===== src/rtl/alu_resp_packer_pkg.sv =====
// Shared constants and types for the ALU response packer.
// Holds the status codes, header size and packer state encoding.
package alu_resp_packer_pkg;

  localparam logic [7:0] RESP_STATUS_OK  = 8'h00;
  localparam logic [7:0] RESP_STATUS_ERR = 8'h01;
  localparam int         RESP_HDR_BYTES  = 4;

  typedef enum logic [2:0] {
    ST_IDLE,
    ST_OPC,
    ST_STAT,
    ST_LEN_LO,
    ST_LEN_HI,
    ST_PAYLOAD
  } pack_state_e;

  // Total packet length of an OK response, as carried in the length field.
  function automatic logic [15:0] resp_len(input int result_bytes);
    return 16'(RESP_HDR_BYTES + result_bytes);
  endfunction

endpackage


===== src/rtl/alu_resp_packer.sv =====
// Frames one ALU result into a little-endian byte packet for uart_tx.
// OK: opcode, 0x00, len_lo, len_hi, result bytes. Error: opcode, 0x01, 0x04, 0x00.
module alu_resp_packer
  import alu_resp_packer_pkg::*;
#(
  parameter int DATA_WIDTH   = 8,
  parameter int RESULT_BYTES = 4
) (
  input  logic                  clk_i,
  input  logic                  rst_ni,
  input  logic                  res_valid_i,
  output logic                  res_ready_o,
  input  logic [7:0]            res_opcode_i,
  input  logic [31:0]           res_data_i,
  input  logic                  res_err_i,
  output logic [DATA_WIDTH-1:0] m_axis_tdata_o,
  output logic                  m_axis_tvalid_o,
  input  logic                  m_axis_tready_i,
  output logic                  busy_o,
  output pack_state_e           dbg_state_o
);

  // Handshakes: a transfer happens on a rising edge where valid && ready.
  // Once m_axis_tvalid_o is raised it stays high with m_axis_tdata_o stable
  // until the byte is taken; results are only captured when res_ready_o is high.

  localparam logic [15:0] LEN     = resp_len(RESULT_BYTES);
  localparam logic [1:0]  CNT_END = 2'(RESULT_BYTES - 1);

  pack_state_e           state_q, state_d;
  logic [1:0]            cnt_q, cnt_d;
  logic [7:0]            opc_q, opc_d;
  logic [31:0]           data_q, data_d;
  logic                  err_q, err_d;
  logic [DATA_WIDTH-1:0] tdata_q;
  logic                  tvalid_q;
  logic [7:0]            byte_d;
  logic                  fire;

  assign fire = tvalid_q && m_axis_tready_i;

  always_comb begin
    state_d = state_q;
    cnt_d   = cnt_q;
    opc_d   = opc_q;
    data_d  = data_q;
    err_d   = err_q;
    unique case (state_q)
      ST_IDLE: begin
        if (res_valid_i) begin
          opc_d   = res_opcode_i;
          data_d  = res_data_i;
          err_d   = res_err_i;
          cnt_d   = 2'd0;
          state_d = ST_OPC;
        end
      end
      ST_OPC:    if (fire) state_d = ST_STAT;
      ST_STAT:   if (fire) state_d = ST_LEN_LO;
      ST_LEN_LO: if (fire) state_d = ST_LEN_HI;
      ST_LEN_HI: begin
        if (fire) begin
          cnt_d   = 2'd0;
          state_d = err_q ? ST_IDLE : ST_PAYLOAD;
        end
      end
      ST_PAYLOAD: begin
        if (fire) begin
          if (cnt_q == CNT_END) begin
            cnt_d   = 2'd0;
            state_d = ST_IDLE;
          end else begin
            cnt_d = cnt_q + 2'd1;
          end
        end
      end
      default: state_d = ST_IDLE;
    endcase
  end

  // Byte for the next cycle, selected from the next state so tdata is registered.
  always_comb begin
    byte_d = 8'h00;
    unique case (state_d)
      ST_OPC:     byte_d = opc_d;
      ST_STAT:    byte_d = err_d ? RESP_STATUS_ERR : RESP_STATUS_OK;
      ST_LEN_LO:  byte_d = err_d ? 8'(RESP_HDR_BYTES) : LEN[7:0];
      ST_LEN_HI:  byte_d = err_d ? 8'h00 : LEN[15:8];
      ST_PAYLOAD: byte_d = data_d[{cnt_d, 3'b000} +: 8];
      default:    byte_d = 8'h00;
    endcase
  end

  always_ff @(posedge clk_i or negedge rst_ni) begin
    if (!rst_ni) begin
      state_q  <= ST_IDLE;
      cnt_q    <= 2'd0;
      opc_q    <= 8'h00;
      data_q   <= 32'h0;
      err_q    <= 1'b0;
      tdata_q  <= '0;
      tvalid_q <= 1'b0;
    end else begin
      state_q  <= state_d;
      cnt_q    <= cnt_d;
      opc_q    <= opc_d;
      data_q   <= data_d;
      err_q    <= err_d;
      tdata_q  <= DATA_WIDTH'(byte_d);
      tvalid_q <= (state_d != ST_IDLE);
    end
  end

  assign m_axis_tdata_o  = tdata_q;
  assign m_axis_tvalid_o = tvalid_q;
  assign res_ready_o     = (state_q == ST_IDLE);
  assign busy_o          = (state_q != ST_IDLE);
  assign dbg_state_o     = state_q;

endmodule


===== config.mk =====
export PLATFORM = asap7
export DESIGN_NAME = alu_resp_packer
export DESIGN_NICKNAME = d
export VERILOG_FILES = /design/src/rtl/alu_resp_packer_pkg.sv /design/src/rtl/alu_resp_packer.sv
export SDC_FILE = /design/constraint.sdc
export NUM_CORES = 1
export LEC_CHECK = 0
export BUFFER_PORTS_ARGS = -buffer_cell BUFx2_ASAP7_75t_R
export CAP_MARGIN = 10
export CORE_MARGIN = 1
export CORE_UTILIZATION = 45
export CORNER = TC
export DETAILED_ROUTE_END_ITERATION = 7
export GPL_TIMING_DRIVEN = 0
export PLACE_DENSITY = 0.73
export SLEW_MARGIN = 20
export SYNTH_ARGS = -nofsm -noshare
export SYNTH_HDL_FRONTEND = slang
export SYNTH_SLANG_ARGS = --single-unit

===== constraint.sdc =====
# times in ps, capacitances in fF
create_clock -name clk_i -period 645 [get_ports clk_i]
set_input_delay 96.75 -clock clk_i [delete_from_list [all_inputs] [get_ports clk_i]]
set_output_delay 96.75 -clock clk_i [all_outputs]
set_load 1 [all_outputs]

===== asap7_excerpts/config.mk =====
# Excerpt of asap7/config.mk
# A value set with ?= is a default, which the design's own settings replace.
export DONT_USE_CELLS          = *x1p*_ASAP7* *xp*_ASAP7*
export DONT_USE_CELLS          += SDF* ICG*
export MIN_ROUTING_LAYER       ?= M2
export MIN_CLK_ROUTING_LAYER   ?= M4
export MAX_ROUTING_LAYER       ?= M7

===== asap7_excerpts/tech.lef =====
# Excerpt of asap7/lef/asap7_tech_1x_201209.lef
LAYER M2
  TYPE ROUTING ;
  DIRECTION HORIZONTAL ;
  WIDTH 0.018 ;
  PITCH 0.045 0.036 ;
END M2
LAYER M3
  TYPE ROUTING ;
  DIRECTION VERTICAL ;
  PITCH 0.036 ;
  WIDTH 0.018 ;
END M3
LAYER M4
  TYPE ROUTING ;
  DIRECTION HORIZONTAL ;
  PITCH 0.048 ;
  WIDTH 0.024 ;
END M4
LAYER M5
  TYPE ROUTING ;
  DIRECTION VERTICAL ;
  PITCH 0.048 ;
  WIDTH 0.024 ;
END M5
LAYER M6
  TYPE ROUTING ;
  DIRECTION HORIZONTAL ;
  PITCH 0.064 ;
  WIDTH 0.032 ;
END M6
LAYER M7
  TYPE ROUTING ;
  DIRECTION VERTICAL ;
  PITCH 0.064 ;
  WIDTH 0.032 ;
  TYPE ROUTING ;
  DIRECTION VERTICAL ;
END M7
# Excerpt of asap7/lef/asap7sc7p5t_28_R_1x_220121a.lef
SITE asap7sc7p5t
  CLASS CORE ;
  SIZE 0.054 BY 0.270 ;
END asap7sc7p5t

===== asap7_excerpts/setRC.tcl =====
# Excerpt of asap7/setRC.tcl
# Resistance in kohm and capacitance in fF, per um of wire. Final timing uses extracted values instead.
set_layer_rc -layer M2 -resistance 4.62311E-02 -capacitance 1.84542E-01
set_layer_rc -layer M3 -resistance 3.63251E-02 -capacitance 1.53955E-01
set_layer_rc -layer M4 -resistance 2.03083E-02 -capacitance 1.89434E-01
set_layer_rc -layer M5 -resistance 1.93005E-02 -capacitance 1.71593E-01
set_layer_rc -layer M6 -resistance 1.18619E-02 -capacitance 1.76146E-01
set_layer_rc -layer M7 -resistance 1.25311E-02 -capacitance 1.47030E-01
set_wire_rc -signal -resistance 3.23151E-02 -capacitance 1.73323E-01
set_wire_rc -clock -resistance 5.13971E-02 -capacitance 1.44549E-01

===== asap7_excerpts/cells.lib =====
/* Excerpt of the cell library that the flow read, with its values unchanged. Cells: for some kinds
   of gate, the type with the most instances after synthesis (run 1). Some cells of the worst setup
   path after layout (run 1) are included. Some of that path's arcs have their delay table, with
   only the index points near the path's slews and loads. Where several tables fit an arc's edges,
   the slowest sets its delay; tables that set no delay on this path are left out. Further tables
   are examples, with their first few index points only. All files have the units and conditions of
   the first. Everything else is left out. */
/* asap7/lib/NLDM/asap7sc7p5t_AO_RVT_TT_nldm_211120.lib.gz */
library (asap7sc7p5t_AO_RVT_TT_nldm_211120) {
  delay_model : table_lookup;
  capacitive_load_unit (1,ff);
  leakage_power_unit : "1pW";
  time_unit : "1ps";
  voltage_unit : "1V";
  input_threshold_pct_fall : 50;
  input_threshold_pct_rise : 50;
  nom_temperature : 25;
  nom_voltage : 0.7;
  output_threshold_pct_fall : 50;
  output_threshold_pct_rise : 50;
  slew_lower_threshold_pct_fall : 10;
  slew_lower_threshold_pct_rise : 10;
  slew_upper_threshold_pct_fall : 90;
  slew_upper_threshold_pct_rise : 90;
  operating_conditions (PVT_0P7V_25C) {
    process : 1;
    temperature : 25;
    voltage : 0.7;
  }
  lu_table_template (delay_template_7x7_x1) {
    variable_1 : input_net_transition;
    variable_2 : total_output_net_capacitance;
  }
  cell (AO222x2_ASAP7_75t_R) {
    area : 0.17496;
    pin (Y) {
      direction : output;
      function : "(A1 * A2) + (B1 * B2) + (C1 * C2)";
      timing () {
        related_pin : "B1";
        timing_sense : positive_unate;
        timing_type : combinational;
        when : "(A1 * !A2 * B2 * C1 * !C2)";
        cell_fall (delay_template_7x7_x1) {
          index_1 ("5, 10, 20, 40");
          index_2 ("1.44, 2.88");
          values ( \
            "41.4102, 45.8219", \
            "42.6379, 47.0322", \
            "44.9632, 49.3384", \
            "49.877, 54.267" \
          );
        }
      }
    }
    pin (A1) {
      direction : input;
      capacitance : 0.547959;
    }
    pin (A2) {
      direction : input;
      capacitance : 0.514666;
    }
    pin (B1) {
      direction : input;
      capacitance : 0.544398;
    }
    pin (B2) {
      direction : input;
      capacitance : 0.499046;
    }
    pin (C1) {
      direction : input;
      capacitance : 0.589144;
    }
    pin (C2) {
      direction : input;
      capacitance : 0.545787;
    }
  }
}
/* asap7/lib/NLDM/asap7sc7p5t_INVBUF_RVT_TT_nldm_220122.lib.gz */
library (asap7sc7p5t_INVBUF_RVT_TT_nldm_211120) {
  lu_table_template (delay_template_7x7_x1) {
    variable_1 : input_net_transition;
    variable_2 : total_output_net_capacitance;
  }
  cell (BUFx2_ASAP7_75t_R) {
    area : 0.0729;
    pin (Y) {
      direction : output;
      function : "A";
      timing () {
        related_pin : "A";
        timing_sense : positive_unate;
        timing_type : combinational;
        cell_fall (delay_template_7x7_x1) {
          index_1 ("10, 20, 40");
          index_2 ("5.76, 11.52, 23.04");
          values ( \
            "28.4881, 38.1668, 57.0363", \
            "32.0155, 41.7962, 60.6564", \
            "38.7057, 48.4234, 67.1997" \
          );
        }
      }
    }
    pin (A) {
      direction : input;
      capacitance : 0.534279;
    }
  }
}
/* asap7/lib/NLDM/asap7sc7p5t_OA_RVT_TT_nldm_211120.lib.gz */
library (asap7sc7p5t_OA_RVT_TT_nldm_211120) {
  cell (OA21x2_ASAP7_75t_R) {
    area : 0.10206;
    leakage_power () {
      value : 177.822;
    }
    pin (Y) {
      direction : output;
      function : "(A1 * B) + (A2 * B)";
    }
    pin (A1) {
      direction : input;
      capacitance : 0.554684;
    }
    pin (A2) {
      direction : input;
      capacitance : 0.584891;
    }
    pin (B) {
      direction : input;
      capacitance : 0.572654;
    }
  }
}
/* asap7/lib/NLDM/asap7sc7p5t_SEQ_RVT_TT_nldm_220123.lib */
library (asap7sc7p5t_SEQ_RVT_TT_nldm_220123) {
  lu_table_template (delay_template_7x7) {
    variable_1 : input_net_transition;
    variable_2 : total_output_net_capacitance;
  }
  power_lut_template (passive_power_template_7x1) {
    variable_1 : input_transition_time;
  }
  cell (DFFASRHQNx1_ASAP7_75t_R) {
    area : 0.37908;
    leakage_power () {
      value : 288.555;
    }
    pin (QN) {
      direction : output;
      function : "IQN";
      timing () {
        related_pin : "CLK";
        timing_sense : non_unate;
        timing_type : rising_edge;
        cell_fall (delay_template_7x7) {
          index_1 ("40, 80, 160");
          index_2 ("2.88, 5.76");
          values ( \
            "77.9739, 91.4094", \
            "86.1947, 99.6339", \
            "97.4044, 110.844" \
          );
        }
      }
    }
    pin (CLK) {
      direction : input;
      capacitance : 0.462899;
      internal_power () {
        when : "(!D * !RESETN * !SETN * !QN)";
        rise_power (passive_power_template_7x1) {
          index_1 ("5, 10");
          values ( \
            "0.267014, 0.264108" \
          );
        }
      }
    }
    pin (D) {
      direction : input;
      capacitance : 0.561679;
    }
    pin (RESETN) {
      direction : input;
      capacitance : 0.73979;
    }
    pin (SETN) {
      direction : input;
      capacitance : 1.07945;
    }
    ff (IQN,IQNN) {
      clear : "!SETN";
      clocked_on : "CLK";
      next_state : "!D";
      preset : "!RESETN";
    }
  }
}
/* asap7/lib/NLDM/asap7sc7p5t_SIMPLE_RVT_TT_nldm_211120.lib.gz */
library (asap7sc7p5t_SIMPLE_RVT_TT_nldm_211120) {
  lu_table_template (delay_template_7x7_x1) {
    variable_1 : input_net_transition;
    variable_2 : total_output_net_capacitance;
  }
  cell (AND4x2_ASAP7_75t_R) {
    area : 0.11664;
    pin (Y) {
      direction : output;
      function : "(A * B * C * D)";
      timing () {
        related_pin : "B";
        timing_sense : positive_unate;
        timing_type : combinational;
        cell_rise (delay_template_7x7_x1) {
          index_1 ("20, 40");
          index_2 ("1.44, 2.88, 5.76");
          values ( \
            "37.5603, 42.3004, 49.9744", \
            "42.3381, 47.066, 54.6744" \
          );
        }
      }
    }
    pin (A) {
      direction : input;
      capacitance : 0.594102;
    }
    pin (B) {
      direction : input;
      capacitance : 0.551155;
    }
    pin (C) {
      direction : input;
      capacitance : 0.548683;
    }
    pin (D) {
      direction : input;
      capacitance : 0.565816;
    }
  }
  cell (NAND2x1_ASAP7_75t_R) {
    area : 0.08748;
    leakage_power () {
      value : 91.2355;
    }
    pin (Y) {
      direction : output;
      function : "(!A) + (!B)";
    }
    pin (A) {
      direction : input;
      capacitance : 0.990183;
    }
    pin (B) {
      direction : input;
      capacitance : 0.990331;
    }
  }
  cell (OR2x2_ASAP7_75t_R) {
    area : 0.08748;
    pin (Y) {
      direction : output;
      function : "(A) + (B)";
      timing () {
        related_pin : "B";
        timing_sense : positive_unate;
        timing_type : combinational;
        cell_rise (delay_template_7x7_x1) {
          index_1 ("10, 20, 40");
          index_2 ("1.44, 2.88, 5.76");
          values ( \
            "19.582, 23.0386, 29.118", \
            "22.9323, 26.2979, 32.3602", \
            "28.5069, 31.9444, 38.0688" \
          );
        }
      }
    }
    pin (A) {
      direction : input;
      capacitance : 0.506717;
    }
    pin (B) {
      direction : input;
      capacitance : 0.520764;
    }
  }
}

Word-level counts from Yosys, hierarchy flattened
Cells that the tools add are included.
Widths: inputs -> output; s select.
- reductions and logical operators: 4
- multiplexer cells: 23
- add/sub/neg operators: 1
- eq/ne operators: 10
- shift operators: 1
- operators by type and width (cell ; count):
    $mux 32 ; 2
    $pmux 8 s4 ; 1
    $shiftx 32x6->8 ; 1
    $mux 3 ; 8
    $pmux 3 s6 ; 1
    $mux 8 ; 2
    $eq 3x2->1 const B ; 4
    $eq 3x3->1 const B ; 3
    $mux 2 ; 4
    $eq 3x1->1 const B ; 2
    $pmux 2 s3 ; 1
    $reduce_bool 3->1 ; 2
    $mux 4 ; 1
    $logic_not 3->1 ; 1
    $mux 1 ; 3
    $add 2x1->2 const B ; 1
    $eq 2x2->1 const B ; 1
    $logic_and 1x1->1 ; 1
- flip-flop bits (word level): 55
- word-level logic and storage cells: 46

Logic depth before layout (Yosys ltp)
Gate-level depths: netlist (run 1).
- word-level depth: 6
- mapped depth: 9

Worst setup path before layout (run 1)
OpenSTA, ideal clock, no wires.
- path kind: register to register
- start: register state_q[2] (netlist: dbg_state_o[2])
- end: register tdata_q[4] (netlist: m_axis_tdata_o[4])
- clock period less this slack: 305.6 ps
- required time: 636.5 ps
- library setup time: 8.5 ps
- stages on the path, launching flop included: 9
- data arrival time: 297.1 ps
- path buffers: 2
- setup slack: 339.4 ps
- cells stage by stage: DFFASRHQNx1 INVx3 AND4x2 OR2x2 BUFx6f NAND2x2 BUFx2 OA211x2 AO222x2
- cells in the longest elaborated chain, start to end: 5
- elaborated cells between the ends (all ways): 23
- ends and longest elaborated chain (item ; line ; text):
    start: declaration ; alu_resp_packer.sv:30 ; pack_state_e state_q, state_d;
    start signal: assignment ; alu_resp_packer.sv:104 ; state_q <= state_d;
    branches (longest 4 deep; another with $shiftx 32x6->8) ; - ;
    $pmux 8 s4 (*) ; alu_resp_packer.sv:84 ; unique case (state_d)
    named net byte_d[4] ; alu_resp_packer.sv:37 ; logic [7:0] byte_d;
    end signal: assignment ; alu_resp_packer.sv:109 ; tdata_q <= DATA_WIDTH'(byte_d);
    end: declaration ; alu_resp_packer.sv:35 ; logic [DATA_WIDTH-1:0] tdata_q;
Mark *: on every way through the listed nets, which the timed path passes.

Worst setup path in the final report (run 1)
Ends and elaborated chain as after synthesis.

The excerpt's cells in the synthesized netlist (run 1)
- instances and area (library cell ; count ; area of all instances (sq um)):
    DFFASRHQNx1 ; 55 ; 20.849
    NAND2x1 ; 41 ; 3.587
    OA21x2 ; 29 ; 2.960
    OR2x2 ; 15 ; 1.312
    BUFx2 ; 8 ; 0.583
    AO222x2 ; 5 ; 0.875
    AND4x2 ; 1 ; 0.117
    types not in the excerpt (25) ; 119 ; 11.766
    total ; 273 ; 42.049

Worst setup path after layout (run 1), arc by arc
With extracted wires. A load is pins plus wire; the timer also models wire resistance, so a delay can differ from the table's value at that load.
- path kind: register to register
- launch clock arrival: 58.2 ps
- arcs (library cell ; arc ; transitions ; wire delay to the input (ps) ; input transition (ps) ; fanout ; load (fF) ; arc delay (ps)):
    DFFASRHQNx1 ; CLK to QN ; rise to fall ; 0.0 ; 45.9 ; 6 ; 5.72 ; 91.7
    INVx3 ; A to Y ; fall to rise ; 1.3 ; 58.2 ; 7 ; 4.55 ; 23.8
    AND4x2 ; B to Y ; rise to rise ; 0.2 ; 28.7 ; 4 ; 4.85 ; 49.3
    OR2x2 ; B to Y ; rise to rise ; 0.6 ; 33.2 ; 1 ; 1.46 ; 26.6
    BUFx6f ; A to Y ; rise to rise ; 0.1 ; 11.8 ; 10 ; 8.29 ; 20.8
    NAND2x2 ; A to Y ; rise to fall ; 0.9 ; 17.5 ; 4 ; 2.35 ; 11.6
    BUFx2 ; A to Y ; fall to fall ; 0.1 ; 19.1 ; 10 ; 6.90 ; 32.9
    OA211x2 ; A1 to Y ; fall to fall ; 1.1 ; 29.7 ; 1 ; 1.23 ; 37.1
    AO222x2 ; B1 to Y ; fall to fall ; 0.2 ; 14.6 ; 1 ; 0.63 ; 41.2
- data arrival time: 397.7 ps
- required time: 703.5 ps
- setup slack: 305.7 ps

==> results of run 1 <==
## cell usage in the layout (no fill, tap or decap), drive strengths merged
cell type	netlist	layout
AND3	5	5
INV	20	21
OA21	29	29
AOI211	2	2
XNOR2	2	2
AO21	20	20
OA211	16	16
NAND2	44	44
AOI21	1	1
OR4	2	2
AOI22	1	1
AND4	2	2
AO221	3	3
NOR2	1	1
AO31	1	1
TIEHI	1	55
AND5	1	1
OR3	3	3
NAND3	1	1
OR2	15	15
BUF	18	84
DFFASRHQN	55	55
AND2	21	21
AO222	5	5
AO32	4	4
## area by class of cell
cell class,instances,area (µm²),share of cell area
buffer,18,2.04,0.0393
clock buffer,7,0.744,0.0143
clock inverter,1,0.0729,0.00140
inverter,20,0.933,0.0180
multi-input combinational,179,18.2,0.350
sequential,55,20.8,0.401
tap,70,2.04,0.0393
tie,55,2.41,0.0463
timing repair buffer,59,4.68,0.0901
## worst min-delay path by stage
stage               slack (ps)  depth (start not counted)            from         end
floorplan                   65                          2        opc_q[0]    opc_q[0]
global placement            67                          2       data_q[6]   data_q[6]
detailed placement          67                          2        opc_q[2]    opc_q[2]
CTS                         50                          2  res_data_i[24]  data_q[24]
global route                31                          1          rst_ni  data_q[21]
finish                      35                          1          rst_ni  data_q[21]
## per-stage QoR
stage | hold slack (ps) | utilization
finish | 34.6 | 0.572
CTS | 49.8 | 0.566
floorplan | 65.3 | -
global placement | 66.8 | 0.557
detailed placement | 67.0 | 0.557
global route | 31.5 | 0.572
## cells by family after synthesis
family | after synthesis | share of synthesized area
AOI/OAI and AO/OA | 82 | 0.219
xor gates and xnor gates | 2 | 0.00763
buffers and inverters | 38 | 0.0707
DFF | 55 | 0.496
other | 1 | 0.00104
and+or+nand+nor | 95 | 0.206
## worst register-to-register path, delay by kind of cell (launching register included)
kind            cells  stage delay, ps
compound gates      2              80
flops               1              92
buf+inv             3              79
simple gates        3              89
## per-layer routing
layer / vias to the layer above / GRT usage
M1: 1115 / -
M2: 1544 / 0.167
M3: 184 / 0.137
M4: 40 / 0.0222
M5: 0 / 0.0269
M6: 0 / 0
M7: - / 0
## power groups by stage
stage / Clock [mW] / Combinational [mW] / Sequential [mW]
global route: 0.0535 / 0.298 / 0.196
global placement: 0 / 0.281 / 0.198
finish: 0.0507 / 0.285 / 0.194
CTS: 0.0514 / 0.285 / 0.194
detailed placement: 0 / 0.284 / 0.198
floorplan: 0 / 0.239 / 0.196
## registers in the layout, indices dropped and copies added, names as in the netlist
| signal | cells |
|---|---|
| m_axis_tdata_o | 8 |
| opc_q | 8 |
| data_q | 32 |
| m_axis_tvalid_o | 1 |
| cnt_q | 2 |
| err_q | 1 |
| dbg_state_o | 3 |
==> key figures, run 1 <==
Critical path
  • Worst Setup SP: dbg_state_o[2]
  • Crit-path max FO: 10
  • Worst-path cell with the longest stage delay: DFFASRHQNx1_ASAP7_75t_R
  • Bufs and invs on worst path: 3
  • CP Depth: 8
  • Critical path data required time: 703 ps
  • End of the worst register-to-register path: m_axis_tdata_o[4]
  • Largest stage delay on the critical path: 92 ps
  • Type of destination of the critical path: flip-flop
  • Endpoint of the worst setup timing path: m_axis_tdata_o[4]
  • Class of the most critical setup path: reg2reg
  • Family with the most delay on the worst path: flip-flops
  • Slack of the worst reg-to-reg path: 306 ps
  • Data arrival at the endpoint of the critical path: 398 ps
  • Worst r2r path cells: 8
  • Worst path cell trace: INVx3 > AND4x2 > OR2x2 > BUFx6f > NAND2x2 > BUFx2 > OA211x2 > AO222x2
  • Reg-to-reg critical path startpoint: dbg_state_o[2]
  • Kind of launch point of the worst setup path: flip-flop

Drt
  • 1st-iter DRT viols: 76
  • M4 WL: 85 µm
  • Post-detailed-route DRC marker count: 0
  • Routed wire length: 799 µm
  • M3 WL post-DR: 376 µm
  • Mean routed wirelength per cell: 1.72 µm
  • Highest routed metal layer: M5
  • M2 wire length: 298 µm
  • Antenna viol nets, final: 0
  • Total number of vias: 2883
  • First-pass DRT Iterations: 3
  • Routed via count divided by cell count: 6.21

CTS
  • Cts-stage hold buffer count: 0
  • Maximum level of the CTS H-tree: 2
  • Clock-pin transition on the worst setup and hold timing paths: 49 ps
  • Number of CTS-inserted buffers: 5
  • CTS tree: built
  • Post-CTS setup buffer count: 0
  • Total of cells resized after clock tree synthesis: 0
  • TritonCTS sink count: 55
  • Skew-Pair Late Insertion Delay: 58 ps
  • Clock root buffer master: BUFx2_ASAP7_75t_R
  • Clock buffer depth: 2

Power
  • Power per Cell Area: 10200 mW/mm²
  • Int Pwr: 0.349 mW
  • Gate power share: 0.538
  • Flop pwr share: 0.366
  • Switch Pwr: 0.181 mW
  • Clock group share of total power: 0.096
  • Tot Pwr: 0.530 mW
  • Sw Share: 0.342
  • Leakage power: 37.2 nW
  • Max rail drop VDD: 2.73 mV

Timing
  • Time the final worst path needs with I/O delays and setup: 339 ps
  • Clk_skew: 6.12 ps
  • Max frequency: 2950 MHz
  • Fin worst setup slack: 306 ps
  • Slew Limit Fails: 0
  • Final setup violation count: 0
  • Actual transition at the worst max-transition pin: 77.1 ps
  • Setup tns final: 0 ps
  • Fin. Hold Viols: 0
  • RSZ-0062 raised after global routing: false
  • Worst-case headroom to the max-slew limit: 0.759
  • Share of the cycle needed by the critical path after routing: 0.526

Yosys
  • Number of unique standard cell types used by synthesis: 32
  • Number of warnings printed during yosys synthesis: 1
  • Most numerous cell types in the synthesized netlist: DFFASRHQNx1_ASAP7_75t_R, NAND2x1_ASAP7_75t_R, OA21x2_ASAP7_75t_R
  • Fraction of registers with async set or reset after synthesis: 1.00
  • Flip-flop cell with the highest count after synthesis: DFFASRHQNx1_ASAP7_75t_R
  • Average size of a mapped cell: 0.154 µm²
  • Area contributors post-synth: DFFASRHQNx1_ASAP7_75t_R, NAND2x1_ASAP7_75t_R, OA21x2_ASAP7_75t_R
  • Total of flip-flops plus latches after synthesis: 55
  • Mapped Cells: 273
  • Portion of the post-synthesis area used by sequential elements: 0.496
  • Cell with the most instances after synthesis: DFFASRHQNx1_ASAP7_75t_R
  • Cell accounting for the most synthesized area: DFFASRHQNx1_ASAP7_75t_R
  • Area of the mapped netlist: 42.0 µm²
  • Yosys top cell area share: 0.496

Placed design
  • Buffers on Ports: 57
  • Post-placement setup slack: 305 ps
  • Area of placed instances: 50.6 µm²
  • Post-Place Cells: 454
  • Placer's final routability congestion estimate: 0.576
  • Detailed placement HPWL: 620 µm

Die
  • Die span in y: 11.7 µm
  • Width of the chip: 11.7 µm
  • Effective utilization at floorplan: 0.463
  • Number of top-level design ports: 59
  • Total core area: 90.8 µm²
  • Number of rows in the core area: 35
  • Area enclosed by the die boundary: 136 µm²

Run status
  • Status: finished clean

Job
  • Max-cap violations: 0

Global routing
  • Total GRT Usage: 0.0717
  • GRT Residual Overflow: 0
  • Global-route wire length before repair: 1.24 mm
  • Largest net degree at the start of global routing: 56
  • Via count of the first global-routing pass: 2629

Cells and area
  • Design Area, Final: 51.9 µm²
  • Antenna diodes: 0
  • Syn-to-layout area delta: 23.5%
  • Filler-free cell count of the finished design: 464
  • Number of nets in the finished design: 438
  • Share of final-layout standard cells stronger than drive strength 1: 0.459
  • Fill cell total of the finished layout: 480

Min path
  • Worst min-delay path class: in2async
Power figures use the tool's default switching activity.
==> run 2: changes to the inputs <==
==> constraint.sdc (replaced) <==
# times in ps, capacitances in fF
create_clock -name clk_i -period 344 [get_ports clk_i]
set_input_delay 51.6 -clock clk_i [delete_from_list [all_inputs] [get_ports clk_i]]
set_output_delay 51.6 -clock clk_i [all_outputs]
set_load 1 [all_outputs]
==> key figures, run 2 (same netlist as run 1, synthesis figures left out) <==
Drt
  • Routed via count divided by cell count: 6.22 (+0.16%)
  • Routed wire length: 800 µm (+0.13%)
  • Antenna viol nets, final: 0 (unchanged)
  • Post-detailed-route DRC marker count: 0 (unchanged)
  • Mean routed wirelength per cell: 1.72 µm (-0.30%)
  • 1st-iter DRT viols: 74 (-2.6%)
  • Total number of vias: 2900 (+0.59%)
  • First-pass DRT Iterations: 4 (+1)

CTS
  • Maximum level of the CTS H-tree: 2 (unchanged)
  • Skew-Pair Late Insertion Delay: 58 ps (about the same)
  • CTS tree: built
  • Clock buffer depth: 2 (unchanged)
  • Clock-pin transition on the worst setup and hold timing paths: 48 ps (about the same)
  • Clock root buffer master: BUFx2_ASAP7_75t_R
  • Total of cells resized after clock tree synthesis: 0 (unchanged)
  • TritonCTS sink count: 55 (unchanged)
  • Number of CTS-inserted buffers: 5 (unchanged)

Timing
  • Time the final worst path needs with I/O delays and setup: 331 ps (-8.75 ps)
  • Clk_skew: 6.02 ps (-0.0991 ps)
  • Fin. Hold Viols: 0 (unchanged)
  • Max frequency: 3030 MHz (+2.6%)
  • Setup tns final: 0 ps (unchanged)
  • Final setup violation count: 0 (unchanged)
  • RSZ-0062 raised after global routing: false
  • Hold WS: 4.78 ps (-29.8 ps)
  • Worst-case headroom to the max-slew limit: 0.761 (+0.00204)
  • Fin worst setup slack: 13.5 ps (-292 ps)
  • Slew Limit Fails: 0 (unchanged)
  • Share of the cycle needed by the critical path after routing: 0.961 (+0.435)
  • Actual transition at the worst max-transition pin: 76.5 ps (-0.653 ps)

Run status
  • Status: finished clean

Die
  • Total core area: 90.8 µm² (unchanged)
  • Effective utilization at floorplan: 0.463 (unchanged)
  • Number of rows in the core area: 35 (unchanged)
  • Die span in y: 11.7 µm (unchanged)
  • Number of top-level design ports: 59 (unchanged)
  • Width of the chip: 11.7 µm (unchanged)
  • Area enclosed by the die boundary: 136 µm² (unchanged)

Cells and area
  • Final Core Density: 0.574 (+0.00177)
  • Number of nets in the finished design: 440 (+0.46%)
  • Filler-free cell count of the finished design: 466 (+0.43%)
  • Share of final-layout standard cells stronger than drive strength 1: 0.462 (+0.00273)
  • Number of flip-flops in the largest register: 32 (unchanged)
  • Design Area, Final: 52.1 µm² (+0.31%)
  • Syn-to-layout area delta: 23.9%
  • Antenna diodes: 0 (unchanged)
  • Most common cell after layout, fill and taps aside: BUFx2_ASAP7_75t_R
  • Most flop-heavy register: data_q
  • Commonest cells after routing, fill and taps aside: BUFx2_ASAP7_75t_R, DFFASRHQNx1_ASAP7_75t_R, TIEHIx1_ASAP7_75t_R, NAND2x1_ASAP7_75t_R, OA21x2_ASAP7_75t_R

Global routing
  • Largest net degree at the start of global routing: 56 (unchanged)
  • Global-route wire length before repair: 1.24 mm (unchanged)
  • Via count of the first global-routing pass: 2629 (unchanged)
  • GRT Residual Overflow: 0 (unchanged)
  • Total GRT Usage: 0.0717 (unchanged)

Power
  • Max rail drop VDD: 5.11 mV (+87%)
  • Tot Pwr: 0.996 mW (+88%)
  • Power per Cell Area: 19100 mW/mm² (+87%)
  • Leakage power: 37.4 nW (+0.61%)

Critical path
  • End of the worst register-to-register path: m_axis_tdata_o[5]
  • Kind of launch point of the worst setup path: flip-flop
  • Critical path data required time: 402 ps (-301 ps)
  • Type of destination of the critical path: flip-flop
  • Crit-path max FO: 10 (unchanged)
  • Largest stage delay on the critical path: 86 ps (-6 ps)
  • Data arrival at the endpoint of the critical path: 389 ps (-9 ps)
  • Worst path cell trace: INVx3 > AND4x2 > OR2x2 > BUFx6f > NAND2x2 > BUFx2 > OA211x2 > AO222x2
  • Worst-path cell with the longest stage delay: DFFASRHQNx1_ASAP7_75t_R
  • Slack of the worst reg-to-reg path: 13 ps (-292 ps)
  • Worst r2r path cells: 8 (unchanged)
  • Class of the most critical setup path: reg2reg
  • Reg-to-reg critical path startpoint: dbg_state_o[2]

Placed design
  • Area of placed instances: 50.6 µm² (unchanged)
  • Placer's final routability congestion estimate: 0.576 (unchanged)
  • Post-placement setup slack: 14.8 ps (-290 ps)
  • Post-Place Cells: 454 (unchanged)
  • Detailed placement HPWL: 620 µm (unchanged)
  • Buffers on Ports: 57 (unchanged)

Job
  • Max-cap violations: 0 (unchanged)

Min path
  • Worst min-delay path class: in2async
## run 2: timing repair
item / 4_1_cts / 5_1_grt
setup endpoints to repair: 0 / 2
endpoints found under the hold margin: 0 / 13
setup buffers: 0 / 1
hold buffers: 0 / 1
## run 2: power breakdown
group / internal [mW] / switching [mW] / total [mW]
Sequential: 0.319 / 0.0436 / 0.363
Clock: 0.0381 / 0.0569 / 0.0950
Combinational: 0.298 / 0.240 / 0.538
## run 2: layer usage
layer | up-vias | track usage | wire (µm)
M1 | 1119 | - | -
M3 | 188 | 0.137 | 376
M2 | 1555 | 0.167 | 300
M7 | - | 0 | 0
M6 | 0 | 0 | 0
M4 | 38 | 0.0222 | 84
M5 | 0 | 0.0269 | 39
## run 2: worst max-delay path by stage
stage                         from           endpoint  cells after the start
floorplan           dbg_state_o[2]  m_axis_tdata_o[4]                      8
global placement    dbg_state_o[2]  m_axis_tdata_o[5]                      8
detailed placement  dbg_state_o[2]  m_axis_tdata_o[5]                      8
CTS                 dbg_state_o[2]  m_axis_tdata_o[5]                      8
global route        dbg_state_o[2]  m_axis_tdata_o[4]                      7
finish              dbg_state_o[2]  m_axis_tdata_o[5]                      8
## run 2: worst max-delay path, delay by kind of cell, from the launching register on
| family | cells | cell delay (ps) |
|---|---|---|
| DFF | 1 | 86 |
| AOI/OAI and AO/OA | 2 | 78 |
| buffers and inverters | 3 | 76 |
| and+or+nand+nor | 3 | 87 |
## run 2: cell type report
cell class,instances,area [µm²]
Clock inverter,1,0.0729
Timing Repair Buffer,61,4.84
Inverter,20,0.933
Buffer,18,2.04
Tie cell,55,2.41
Fill cell,479,38.7
Tap cell,70,2.04
Clock buffer,7,0.744
Multi-Input combinational cell,179,18.2
Sequential cell,55,20.8
==> run 3: changes to the inputs <==
--- a/config.mk
+++ b/config.mk
@@ -8,11 +8,11 @@
 export BUFFER_PORTS_ARGS = -buffer_cell BUFx2_ASAP7_75t_R
 export CAP_MARGIN = 10
 export CORE_MARGIN = 1
-export CORE_UTILIZATION = 45
+export CORE_UTILIZATION = 25
 export CORNER = TC
 export DETAILED_ROUTE_END_ITERATION = 7
 export GPL_TIMING_DRIVEN = 0
-export PLACE_DENSITY = 0.73
+export PLACE_DENSITY = 0.49
 export SLEW_MARGIN = 20
 export SYNTH_ARGS = -nofsm -noshare
 export SYNTH_HDL_FRONTEND = slang
==> key figures, run 3 (same netlist as run 1, synthesis figures left out) <==
Power
  • Sw Share: 0.341 (-0.000946)
  • Switch Pwr: 0.345 mW (+1.4%)
  • Power per Cell Area: 19100 mW/mm² (about the same)
  • Max rail drop VDD: 3.25 mV (-36%)
  • Gate power share: 0.536 (-0.004)
  • Flop pwr share: 0.359 (-0.005)
  • Clock group share of total power: 0.105 (+0.010)
  • Tot Pwr: 1.01 mW (+1.7%)
  • Leakage power: 37.7 nW (+0.75%)
  • Int Pwr: 0.667 mW (+1.8%)

Critical path
  • Class of the most critical setup path: reg2reg
  • Data arrival at the endpoint of the critical path: 394 ps (+5 ps)
  • Crit-path max FO: 10 (unchanged)
  • Critical path data required time: 399 ps (-3 ps)
  • Kind of launch point of the worst setup path: flip-flop
  • Worst Setup SP: dbg_state_o[2]
  • Reg-to-reg critical path startpoint: dbg_state_o[2]
  • Type of destination of the critical path: flip-flop

Job
  • Max-cap violations: 0 (unchanged)

Timing
  • Setup tns final: 0 ps (unchanged)
  • Fin. Hold Viols: 0 (unchanged)
  • Clk_skew: 5.00 ps (-1.02 ps)
  • Share of the cycle needed by the critical path after routing: 0.983 (+0.0226)
  • Max frequency: 2960 MHz (-2.3%)
  • Slew Limit Fails: 0 (unchanged)
  • RSZ-0062 raised after global routing: false
  • Final setup violation count: 0 (unchanged)
  • Worst-case headroom to the max-slew limit: 0.783 (+0.0221)
  • Time the final worst path needs with I/O delays and setup: 338 ps (+7.77 ps)
  • Actual transition at the worst max-transition pin: 69.4 ps (-7.06 ps)

Cells and area
  • Share of final-layout standard cells stronger than drive strength 1: 0.461 (-0.00136)
  • Commonest cells after routing, fill and taps aside: BUFx2_ASAP7_75t_R, DFFASRHQNx1_ASAP7_75t_R, TIEHIx1_ASAP7_75t_R, NAND2x1_ASAP7_75t_R, OA21x2_ASAP7_75t_R
  • Number of flip-flops in the largest register: 32 (unchanged)
  • Final Core Density: 0.323 (-0.250)
  • Number of nets in the finished design: 440 (unchanged)
  • Fill cell total of the finished layout: 830 (+73%)
  • Antenna diodes: 0 (unchanged)
  • Most flop-heavy register: data_q
  • Most common cell after layout, fill and taps aside: BUFx2_ASAP7_75t_R
  • Syn-to-layout area delta: 25.9%

Global routing
  • GRT Residual Overflow: 0 (unchanged)
  • Largest net degree at the start of global routing: 56 (unchanged)
  • Global-route wire length before repair: 1.47 mm (+19%)
  • Via count of the first global-routing pass: 2709 (+3.0%)
  • Total GRT Usage: 0.0525 (-0.0192)

Drt
  • Routed via count divided by cell count: 5.90 (-5.3%)
  • Mean routed wirelength per cell: 1.96 µm (+14%)
  • First-pass DRT Iterations: 4 (unchanged)
  • 1st-iter DRT viols: 66 (-11%)
  • Antenna viol nets, final: 0 (unchanged)
  • Total number of vias: 2883 (-0.59%)
  • Routed wire length: 957 µm (+20%)
  • Post-detailed-route DRC marker count: 0 (unchanged)

Min path
  • Worst min-delay path class: in2async

Placed design
  • Detailed placement HPWL: 727 µm (+17%)
  • Buffers on Ports: 57 (unchanged)
  • Placer's final routability congestion estimate: 0.515 (-11%)

CTS
  • Maximum level of the CTS H-tree: 2 (unchanged)
  • Number of CTS-inserted buffers: 5 (unchanged)
  • TritonCTS sink count: 55 (unchanged)
  • Clock root buffer master: BUFx4_ASAP7_75t_R
  • Clock buffer depth: 2 (unchanged)
  • Clock-pin transition on the worst setup and hold timing paths: 30 ps (-18 ps)
  • CTS tree: built
  • Skew-Pair Late Insertion Delay: 60 ps (+2 ps)

Die
  • Die span in y: 15.0 µm (+28%)
  • Number of rows in the core area: 47 (+34%)
  • Effective utilization at floorplan: 0.257 (-0.206)
  • Total core area: 164 µm² (+80%)
  • Width of the chip: 15.0 µm (+28%)
  • Area enclosed by the die boundary: 224 µm² (+65%)
  • Number of top-level design ports: 59 (unchanged)

Run status
  • Status: finished clean
run 3: cell count changes in the layout (fill, tap and decap cells not counted), sizes merged:
cell	previous run	this run
INV	21	20
run 3: worst max-delay path, stage by stage, from the launching register on:
cell	delay [ps]
DFFASRHQNx1_ASAP7_75t_R	85
INVx3_ASAP7_75t_R	23
AND4x2_ASAP7_75t_R	49
OR2x2_ASAP7_75t_R	27
BUFx6f_ASAP7_75t_R	21
NAND2x2_ASAP7_75t_R	12
BUFx2_ASAP7_75t_R	34
OA211x2_ASAP7_75t_R	36
AO222x2_ASAP7_75t_R	41
run 3: worst paths after layout:
kind / end / slack [ps] / cells past startpoint
hold / removal: data_q[8] / 4 / 2
min in group clk_i: data_q[28] / 9 / 2
setup reg to reg: m_axis_tdata_o[5] / 6 / 8
setup / recovery: m_axis_tdata_o[5] / 6 / 8
hold reg to reg: data_q[6] / 66 / 2
max in group asynchronous: m_axis_tvalid_o / 247 / 4
run 3: power by group through the flow:
| stage | logic (mW) | registers [mW] | clock network, mW |
|---|---|---|---|
| after CTS | 0.543 | 0.365 | 0.109 |
| final | 0.543 | 0.364 | 0.106 |
| after global routing | 0.573 | 0.368 | 0.114 |
| after global placement | 0.539 | 0.372 | 0 |
| after detailed placement | 0.541 | 0.372 | 0 |
| after floorplan | 0.449 | 0.367 | 0 |
run 3: what timing repair did:
item                                    CTS  global route
hold endpoints to repair                  0            10
hold buffers                              0             1
gates resized for setup                   0             0
endpoints found under the setup margin    0             2
setup buffers                             0             1
run 3: layout make-up:
| type | count | area (µm²) | area share |
|---|---|---|---|
| Buffer | 18 | 2.04 | 0.0386 |
| Multi-Input combinational cell | 179 | 18.2 | 0.343 |
| Inverter | 20 | 0.933 | 0.0176 |
| Timing Repair Buffer | 61 | 4.90 | 0.0925 |
| Tap cell | 94 | 2.74 | 0.0518 |
| Tie cell | 55 | 2.41 | 0.0454 |
| Clock buffer | 7 | 0.889 | 0.0168 |
| Sequential cell | 55 | 20.8 | 0.394 |
run 3: metrics by stage:
stage | std cells | hold slack [ps] | worst slack [ps] | instance area [µm²]
after global routing | 489 | 3.30 | 1.53 | 52.9
after CTS | 485 | 8.13 | 6.30 | 52.2
after global placement | 478 | 67.0 | 10.5 | 51.3
after detailed placement | 478 | 67.2 | 10.6 | 51.3
after floorplan | 327 | 30.4 | 38.4 | 44.4
final | 489 | 3.87 | 5.72 | 52.9
run 3: layer usage:
layer	vias to the layer above	global-route usage	routed length (µm)
M3	134	0.0910	418
M6	0	0	0
M7	-	0	0
M4	36	0.0156	62
M1	1118	-	-
M2	1595	0.130	424
M5	0	0.0231	52
